$ cat config.mk
export PLATFORM = asap7
export DESIGN_NAME = fetch_unit
export DESIGN_NICKNAME = d
export VERILOG_FILES = /design/src/rtl/cpu_pkg.sv /design/src/rtl/fetch_pc_next.sv /design/src/rtl/fetch_unit.sv
export SDC_FILE = /design/constraint.sdc
export NUM_CORES = 1
export LEC_CHECK = 0
export ABC_AREA = 1
export BUFFER_PORTS_ARGS = -buffer_cell BUFx3_ASAP7_75t_R
export CAP_MARGIN = 15
export CELL_PAD_IN_SITES_DETAIL_PLACEMENT = 0
export CELL_PAD_IN_SITES_GLOBAL_PLACEMENT = 2
export CORE_MARGIN = 0.75
export CORE_UTILIZATION = 32
export CORNER = BC
export CTS_CLUSTER_DIAMETER = 15
export DETAILED_ROUTE_END_ITERATION = 10
export PLACE_DENSITY = 0.9
export SYNTH_ARGS = -nofsm -noshare
export SYNTH_HDL_FRONTEND = slang
export SYNTH_SLANG_ARGS = --single-unit
$ cat constraint.sdc
# times in ps, capacitances in fF
create_clock -name clk -period 210 [get_ports clk]
set_input_delay 42 -clock clk [delete_from_list [all_inputs] [get_ports clk]]
set_output_delay 42 -clock clk [all_outputs]
set_load 2 [all_outputs]
$ cat src/rtl/cpu_pkg.sv
// Shared definitions for the single-cycle RISC-V core front end.
package cpu_pkg;

  typedef enum logic [1:0] {
    IDLE  = 2'd0,
    FETCH = 2'd1,
    WAIT  = 2'd2,
    HOLD  = 2'd3
  } fetch_state_e;

  localparam logic [31:0] INSN_BYTES   = 32'd4;
  localparam logic [31:0] DEF_RESET_PC = 32'h0000_0000;
  localparam logic [31:0] DEF_TRAP_VEC = 32'h0000_0100;

endpackage

$ cat src/rtl/fetch_pc_next.sv
// Next-PC selection at retire: sequential, branch/jump redirect, or trap on a misaligned target.
module fetch_pc_next
  import cpu_pkg::*;
#(
  parameter logic [31:0] TRAP_VEC = DEF_TRAP_VEC
) (
  input  logic [31:0] pc_i,
  input  logic        ex_branch_i,
  input  logic        branch_taken_i,
  input  logic        ex_jump_i,
  input  logic [31:0] ex_target_i,
  output logic [31:0] tgt_o,
  output logic        misaligned_o,
  output logic [31:0] pc_next_o
);

  logic redirect;

  assign redirect = ex_jump_i | (ex_branch_i & branch_taken_i);
  // Bit 0 is dropped for every target (JALR semantics); only bit 1 can misalign.
  assign tgt_o        = ex_target_i & 32'hFFFF_FFFE;
  assign misaligned_o = redirect & tgt_o[1];

  always_comb begin
    pc_next_o = pc_i + INSN_BYTES;
    if (misaligned_o)  pc_next_o = TRAP_VEC;
    else if (redirect) pc_next_o = tgt_o;
  end

endmodule

$ cat src/rtl/fetch_unit.sv
// Instruction-fetch stage: PC register, one-at-a-time imem fetch FSM, retire bookkeeping.
module fetch_unit
  import cpu_pkg::*;
#(
  parameter logic [31:0] RESET_PC = DEF_RESET_PC,
  parameter logic [31:0] TRAP_VEC = DEF_TRAP_VEC
) (
  input  logic        clk,
  input  logic        rst_n,
  output logic        imem_req_valid,
  input  logic        imem_req_ready,
  output logic [31:0] imem_addr,
  input  logic        imem_rsp_valid,
  input  logic [31:0] imem_rsp_data,
  output logic        inst_valid,
  output logic [31:0] inst,
  output logic [31:0] inst_pc,
  input  logic        inst_ready,
  input  logic        ex_branch,
  input  logic        branch_taken,
  input  logic        ex_jump,
  input  logic [31:0] ex_target,
  output logic        trap,
  output logic [31:0] trap_tval,
  output logic [31:0] retire_count
);

  fetch_state_e state_q, state_d;
  logic [31:0]  pc_q, inst_q, inst_pc_q, tval_q, cnt_q;
  logic         trap_q;
  logic         retire, capture, misaligned;
  logic [31:0]  tgt, pc_next;

  assign retire  = (state_q == HOLD) & inst_ready;
  assign capture = (state_q == WAIT) & imem_rsp_valid;

  fetch_pc_next #(.TRAP_VEC(TRAP_VEC)) u_pc_next (
    .pc_i           (pc_q),
    .ex_branch_i    (ex_branch),
    .branch_taken_i (branch_taken),
    .ex_jump_i      (ex_jump),
    .ex_target_i    (ex_target),
    .tgt_o          (tgt),
    .misaligned_o   (misaligned),
    .pc_next_o      (pc_next)
  );

  always_comb begin
    state_d = state_q;
    case (state_q)
      IDLE:    state_d = FETCH;
      FETCH:   if (imem_req_ready) state_d = WAIT;
      WAIT:    if (imem_rsp_valid) state_d = HOLD;
      HOLD:    if (inst_ready)     state_d = FETCH;
      default: state_d = IDLE;
    endcase
  end

  always_ff @(posedge clk or negedge rst_n) begin
    if (!rst_n) begin
      state_q   <= IDLE;
      pc_q      <= RESET_PC;
      inst_q    <= '0;
      inst_pc_q <= '0;
      tval_q    <= '0;
      cnt_q     <= '0;
      trap_q    <= 1'b0;
    end else begin
      state_q <= state_d;
      trap_q  <= retire & misaligned;
      if (capture) begin
        inst_q    <= imem_rsp_data;
        inst_pc_q <= pc_q;
      end
      // PC only moves on retire, so imem_addr is stable across FETCH/WAIT.
      if (retire) begin
        pc_q  <= pc_next;
        cnt_q <= cnt_q + 32'd1;
        if (misaligned) tval_q <= tgt;
      end
    end
  end

  assign imem_req_valid = (state_q == FETCH);
  assign imem_addr      = pc_q;
  assign inst_valid     = (state_q == HOLD);
  assign inst           = inst_q;
  assign inst_pc        = inst_pc_q;
  assign trap           = trap_q;
  assign trap_tval      = tval_q;
  assign retire_count   = cnt_q;

endmodule

==> impl_metrics.toml, run 1 <==
[yosys]
synth_top_area_share = 0.463
yosysWarnings = 1
syn_inst = 976
synth_async_sr_flop_share = 1.00
synth_ff_type = "DFFASRHQNx1"
netlist_top_cells_area = "DFFASRHQNx1 (46%), NOR2x1 (8.5%), AO21x1 (8.0%)"
ys_ff_latch = 158
yosysSeqAreaShare = 0.463
syn_area_per_cell_um2 = 0.133
synth_area_um2 = 129
synth_cell_type_count = 28
synth_top_cell_by_area = "DFFASRHQNx1"

[cells_and_area]
n_antenna_cell = 0
layout_common_cells = "BUFx3 (284), INVx1 (174), DFFASRHQNx1 (158), TIEHIx1 (158), NOR2x1 (124)"
drive_gt1_frac = 0.333
mostFrequentLayoutCell = "BUFx3"
nets = 1540
area_growth_pct = 34.7
fill_cells = 2081

[routing]
drcViolationCount = 0
firstDrtPassIters = 4
wl_per_cell_um = 1.99
postRouteAntennaNets = 0
vias = 10000
wirelength_um = 3230
via_per_inst = 6.16
detail_route.iter0.violations = 168

[status]
outcome = "finished clean"

[critical_path]
startpoint_type = "flop"
cp_num_buf_inv = 0
critPathTopFamily = "simple AND/OR/NAND/NOR gates"
critPathKind = "flop to flop"
path_max_fanout = 6
worstPathArrival_ps = 251
slowest_stage = "DFFASRHQNx1"
worst_ep_required_time_ps = 258
worstPathCellList = "NOR2x2 > NAND2x2 > NOR2x2 > NAND2x2 > NOR2x2 > NAND2x2 > NOR2x1 > XOR2x2"
endpoint_kind = "flop"
r2r-start = "state_q[0]"
critPathLaunch = "state_q[0]"
max_stage_delay_ps = 51

[placed_design]
dp_slack_ps = 3.88
port_buffers = 228
gp_congestion = 0.556
dp_hpwl_um = 2510

[timing]
fin_crit_sh = 0.966
max_clock_freq_mhz = 4930
worst_pin_slew_ps = 83.1
rsz0062_at_grt = "true"
setup_viol = 0
slew_viol_final = 0
period_minus_slack_ps = 203
fin_skew_ps = 4.97
hold_violations = 0
tns_ps = 0
hold_ws_ps = 4.98
relSlewSlack = 0.740
setup_slack_ps = 7.24

[floorplan]
start_util = 0.322
rows = 74
io_pins = 235
core_area_um2 = 401
die_height_um = 21.6
die_w_um = 21.6
die_area_um2 = 467

[worst_hold_path]
hold_class = "input pin to flop"
min_from = "ex_target[29]"

[cts]
cts_made_buffers = 17
clockRootBuffer = "BUFx4"
htreeDepth = 4
cts_tree = "built"
clkTransAtPathRegs_ps = 13
clk_path_buf_depth = 2
cts.sinks = 158
clk_latency_ps = 64

[grt]
grt_use_total = 0.0849
grt_pass1_vias = 9325
grt.overflow.total = 0
grt_pass1_wl_um = 4930
grt_max_degree = 45

[power_and_ir_drop]
p_leak_uw = 0.0895
power_density_mw_per_mm2 = 35000
ir_drop_mv = 8.31

[run]
cap_violations = 0
## path summary, 6_finish.rpt
check	end	slack, ps	cells past startpoint
worst max register to register	retire_count[16]	7	8
worst min register to register	trap_tval[1]	47	2
worst max-delay path	retire_count[16]	7	8
max in group asynchronous	retire_count[26]	169	3
min in group asynchronous	imem_addr[19]	8	3
worst min-delay path	imem_addr[29]	5	4
## layout make-up
| type | instances | area, um2 | share of cell area |
|---|---|---|---|
| clock inverters | 1 | 0.0729 | 0.000418 |
| well taps | 148 | 4.32 | 0.0248 |
| multi-input cells | 586 | 57.7 | 0.331 |
| clock buffers | 30 | 5.83 | 0.0335 |
| flip-flops and latches | 158 | 59.9 | 0.344 |
| inverters | 179 | 7.95 | 0.0456 |
| tie cells | 163 | 7.13 | 0.0409 |
| repair buffers | 363 | 31.3 | 0.180 |
## stage by stage
step	instances	power, uW	area [um2]	utilization
after floorplan	1137	3750	136	-
after global placement	1512	4830	162	0.403
after detailed placement	1512	4850	162	0.403
after CTS	1613	6100	173	0.430
after global routing	1628	6320	174	0.434
final	1628	6100	174	0.434
## tightest hold or removal path: cells and delay by family
kind	cells	cell delay, ps
compound gates	2	16
buf+inv	2	23
## cell families after synthesis
kind of cell,share of synthesized area
buffers and inverters,0.0922
other,0.000676
AND/OR/NAND/NOR,0.252
flip-flops,0.463
XOR/XNOR,0.0347
AO/OA/AOI/OAI,0.157
## per-layer routing
layer  vias to the layer above  part of all wire  wire length, um  GRT usage
M7                           -                 0                0          0
M6                           0                 0                0          0
M4                         119              0.12              379     0.0344
M5                           0             0.033              108     0.0234
M1                        3842                 -                -          -
M2                        5472              0.39             1260      0.196
M3                         598              0.46             1490      0.164
## state kept, by name (all words and copies together) (netlist names)
register and count:
trap 1, retire_count 32, inst_pc 30, imem_addr 30, state_q 2, trap_tval 31
inst 32
## report_power, final
group	total (uW)	leakage, uW	internal (uW)	switching (uW)
logic	2980	0.0660	1440	1540
clock network	1190	0.00551	765	423
registers	1930	0.0179	1690	244
## what timing repair did
| action | CTS | global route |
|---|---|---|
| setup buffers | 4 | 12 |
| endpoints found under the hold margin | 95 | 3 |
| hold buffers | 66 | 3 |
| pin swaps | 0 | 3 |
| setup endpoints to repair | 4 | 8 |
| gates resized for setup | 2 | 4 |
## synth_stat cells (3+ instances only)
cell type / instances
OA21x2: 14
AOI22x1: 6
OAI21x1: 23
AO32x1: 3
OR2x2: 3
AOI21x1: 39
BUFx2: 46
DFFASRHQNx1: 158
BUFx3: 3
NOR2x2: 4
INVx1: 175
XOR2x2: 28
NAND3x1: 8
NAND2x2: 4
NAND2x1: 89
AND2x2: 37
NOR2x1: 125
AO21x1: 119
NOR3x1: 7
AND4x1: 7
AND3x1: 70
Note: power is estimated with default switching activity, not from simulation.
==> inputs of run 2 (changes only) <==
RECOVER_POWER = 25   (was unset)
==> impl_metrics.toml, run 2 (synthesis gave the netlist of run 1 again) <==
[cts]
cts_tree = "built"
cts.sinks = 158
clkTransAtPathRegs_ps = 13
cts_made_buffers = 17
clk_latency_ps = 64
htreeDepth = 4
clockRootBuffer = "BUFx4"
clk_path_buf_depth = 2

[routing]
dr_wl_m4_um = 382
wl_m2_um = 1260
wirelength_um = 3240
via_per_inst = 6.16
wl_m3_um = 1490
drcViolationCount = 0
firstDrtPassIters = 2
vias = 10000
postRouteAntennaNets = 0
wl_per_cell_um = 1.99
detail_route.iter0.violations = 159

[timing]
setup_viol = 0
rsz0062_at_grt = "true"
relSlewSlack = 0.559
period_minus_slack_ps = 202
hold_ws_ps = 5.03
slew_viol_final = 0
worst_pin_slew_ps = 141
max_clock_freq_mhz = 4940
fin_skew_ps = 4.98
setup_slack_ps = 7.53
hold_violations = 0
fin_crit_sh = 0.964

[grt]
grt_pass1_vias = 9325
grt_pass1_wl_um = 4930
grt_use_total = 0.0849
grt.overflow.total = 0
grt_max_degree = 45

[critical_path]
endpoint_kind = "flop"
worst_ep_required_time_ps = 258
critPathKind = "flop to flop"
path_max_fanout = 6
startpoint_type = "flop"
worstPathArrival_ps = 250

[placed_design]
dp_slack_ps = 3.88
port_buffers = 228
dp.cells = 1512
dp_hpwl_um = 2510
gp_congestion = 0.556

[floorplan]
rows = 74
core_area_um2 = 401
die_w_um = 21.6
io_pins = 235
die_area_um2 = 467
start_util = 0.322
die_height_um = 21.6

[status]
outcome = "finished clean"

[cells_and_area]
drive_gt1_frac = 0.333
register_area_um2 = 59.9
mostFrequentLayoutCell = "BUFx3"
layout_common_cells = "BUFx3 (282), INVx1 (174), DFFASRHQNx1 (158), TIEHIx1 (158), NOR2x1 (124)"
multi_input_area_um2 = 57.7
utilization = 0.433
n_antenna_cell = 0
nets = 1540
fill_cells = 2085
stdcell_count = 1628
area_growth_pct = 34.5

[worst_hold_path]
hold_class = "input pin to flop"

[power_and_ir_drop]
p_leak_uw = 0.0891
p_total_uw = 6100
ir_drop_mv = 8.34
power_density_mw_per_mm2 = 35100

[run]
cap_violations = 0
-- run 2: cell types whose count changed in the layout (fill, tap and decap cells not counted) --
cell    before  now
BUFx3      284  282
BUFx6f       9    6
BUFx2       70   75
-- run 2: report_power, final --
part           switching [uW]  leakage, uW  internal, uW  total [uW]
Sequential                245       0.0179          1690        1940
Clock                     424      0.00551           765        1190
Combinational            1540       0.0657          1430        2970
Total                    2210       0.0891          3890        6100
-- run 2: per-stage QoR --
stage	setup TNS, ps	cell area [um2]
after floorplan	0	136
after global placement	0	162
after detailed placement	0	162
after CTS	0	173
after global routing	-1.50	174
final	0	174
-- run 2: metal layers --
layer	track usage	share of wire
M4	0.0344	0.12
M7	0	0
M5	0.0234	0.033
M6	0	0
M2	0.196	0.39
M3	0.164	0.46
-- run 2: final cells by class --
class | count | area share
tie | 163 | 0.0410
multi-input combinational | 586 | 0.332
sequential | 158 | 0.344
clock buffer | 30 | 0.0335
tap | 148 | 0.0248
timing repair buffer | 363 | 0.179
clock inverter | 1 | 0.000419
inverter | 179 | 0.0457
-- run 2: final timing paths --
kind | from | slack (ps) | endpoint | cells past startpoint
worst max-delay path | state_q[0] | 8 | retire_count[16] | 8
worst min-delay path | ex_target[29] | 5 | imem_addr[29] | 4
worst max register to register | state_q[0] | 8 | retire_count[16] | 8
worst min register to register | trap_tval[1] | 47 | trap_tval[1] | 2
max in group asynchronous | rst_n | 139 | trap_tval[7] | 3
min in group asynchronous | rst_n | 18 | inst_pc[23] | 3
-- run 2: worst max-delay path: stages (launching register included) --
cell	delay [ps]
DFFASRHQNx1	51
NOR2x2	14
NAND2x2	18
NOR2x2	15
NAND2x2	15
NOR2x2	19
NAND2x2	13
NOR2x1	10
XOR2x2	26
-- run 2: what timing repair did --
action                                  in CTS  in global routing
hold buffers                                66                  3
gates resized for setup                      2                  4
endpoints found under the setup margin       4                  8
pin swaps                                    0                  3
endpoints found under the hold margin       95                  3
setup buffers                                4                 12
==> inputs of run 3 (changes only) <==
ABC_AREA = unset   (was 1)
CORE_MARGIN = unset   (was 0.75)
CORE_UTILIZATION = 38   (was 32)
PLACE_DENSITY = 0.95   (was 0.9)
clock period = 240 ps   (was 210 ps; I/O delays follow)
==> impl_metrics.toml, run 3 <==
[routing]
drcViolationCount = 0
firstDrtPassIters = 4
vias = 8851
detail_route.iter0.violations = 252
wl_per_cell_um = 1.98
postRouteAntennaNets = 0
via_per_inst = 6.34
wirelength_um = 2770

[yosys]
yosysMostFrequentCell = "INVx1"
syn_area_per_cell_um2 = 0.142
yosysWarnings = 1
synth_top_cell_by_area = "DFFASRHQNx1"
netlist_top_cells_area = "DFFASRHQNx1 (52%), AO21x1 (7.0%), INVx1 (6.5%)"
synth_ff_type = "DFFASRHQNx1"
yosysSeqAreaShare = 0.524
syn_inst = 805
synth_area_um2 = 114
synth_top_area_share = 0.524
ys_ff_latch = 158
synth_cell_type_count = 35
synth_async_sr_flop_share = 1.00
synthTopCellsByCount = "INVx1 (169), DFFASRHQNx1 (158), AO21x1 (92)"

[placed_design]
port_buffers = 228
gp_congestion = 0.562
dp_hpwl_um = 2130

[grt]
grt_pass1_vias = 8061
grt_pass1_wl_um = 4200
grt_use_total = 0.0900
grt_max_degree = 43
grt.overflow.total = 0

[critical_path]
max_stage_delay_ps = 44
slowest_stage = "OR5x1"
worst_ep_required_time_ps = 288
cp_common_cell = "OR5x1"
worstPathArrival_ps = 284
critPathKind = "flop to flop"
path_max_fanout = 4
startpoint_type = "flop"
worstPathCellList = "OR5x1 > OR4x2 > OR5x1 > BUFx3 > OR4x1 > XNOR2x1"
r2r_setup_slack_ps = 4
endpoint_kind = "flop"
ff2ff_path_depth = 6
critPathLaunch = "retire_count[0]"
r2r-end = "retire_count[31]"
cp-endpoint = "retire_count[31]"
r2r-start = "retire_count[0]"

[cells_and_area]
n_antenna_cell = 0
area_growth_pct = 34.9
drive_gt1_frac = 0.385
nets = 1332
mostFrequentLayoutCell = "BUFx3"
layout_common_cells = "BUFx3 (276), INVx1 (168), DFFASRHQNx1 (158), TIEHIx1 (158), AO21x1 (92)"

[timing]
fin_skew_ps = 4.59
worst_pin_slew_ps = 171
rsz0062_at_grt = "true"
hold_ws_ps = 4.48
setup_viol = 0
tns_ps = 0
hold_violations = 0
slew_viol_final = 0
max_clock_freq_mhz = 4230
relSlewSlack = 0.465
period_minus_slack_ps = 236
fin_crit_sh = 0.985

[floorplan]
die_w_um = 19.3
rows = 63
io_pins = 235
die_height_um = 19.3
core_area_um2 = 294
die_area_um2 = 374
start_util = 0.389

[run]
cap_violations = 0

[cts]
htreeDepth = 4
cts_tree = "built"
clk_path_buf_depth = 2
clockRootBuffer = "BUFx4"
cts_made_buffers = 17
cts.sinks = 158
clk_latency_ps = 64
clkTransAtPathRegs_ps = 13

[power_and_ir_drop]
p_leak_uw = 0.0785
power_density_mw_per_mm2 = 33100
ir_drop_mv = 9.09

[status]
outcome = "finished clean"

[worst_hold_path]
hold_class = "input pin to flop"
==> run 3: layout make-up <==
type,instances,area (um2)
Inverter,169,7.41
Multi-Input combinational cell,433,43.7
Sequential cell,158,59.9
Timing Repair Buffer,318,27.5
Clock inverter,5,0.365
Fill cell,1537,140
Clock buffer,23,4.45
Tap cell,126,3.67
Tie cell,163,7.13
==> run 3: how the worst min path moves through the flow <==
stage	start	end	slack, ps	cells after the start
2_1_floorplan	rst_n	imem_addr[10]	31	0
3_3_place_gp	retire_count[31]	retire_count[31]	42	2
3_5_place_dp	retire_count[31]	retire_count[31]	43	2
4_1_cts	imem_req_ready	state_q[0]	1	3
5_1_grt	imem_req_ready	state_q[0]	0.7	3
6_report	imem_req_ready	state_q[0]	4	3
==> run 3: what timing repair did <==
item	4_1_cts	5_1_grt
gates resized for setup	0	1
setup endpoints to repair	0	10
setup buffers	0	2
hold endpoints to repair	40	2
hold buffers	32	1
==> run 3: report_power, final <==
group          internal [uW]  switching [uW]  total [uW]
Clock                    525             368         893
Sequential              1550             260        1810
Combinational           1260            1140        2400
Total                   3340            1770        5100
==> run 3: per-stage QoR <==
step	utilization	instances	total power, uW	setup slack [ps]	instance area [um2]
6_report	0.524	1395	5100	3.71	154
5_1_grt	0.524	1395	5280	-1.26	154
4_1_cts	0.524	1392	5140	0.282	154
3_5_place_dp	0.499	1332	4240	4.53	147
3_3_place_gp	0.499	1332	4220	5.92	147
2_1_floorplan	-	966	3230	10.4	121
==> run 3: logic make-up (layout without fill, tap and decap cells) <==
kind of cell           after synthesis  in the layout  synth area share
flip-flops                         158            158             0.524
other                                2            163          0.000766
AND/OR/NAND/NOR                    217            217             0.176
buffers and inverters              212            515            0.0931
AO/OA/AOI/OAI                      186            186             0.163
XOR/XNOR                            30             30            0.0429
==> run 3: layer usage <==
metal | global-route usage | vias up | wire, um
M4 | 0.0393 | 131 | 345
M5 | 0.0259 | 0 | 110
M6 | 0 | 0 | 0
M1 | - | 3318 | -
M2 | 0.212 | 4817 | 1060
M7 | 0 | - | 0
M3 | 0.168 | 585 | 1250
==> run 3: worst max-delay path, delay by kind of cell (launching register included) <==
kind,cells,cell delay [ps]
and+or+nand+nor,4,146
buffers and inverters,1,20
DFF,1,43
xor gates and xnor gates,1,10
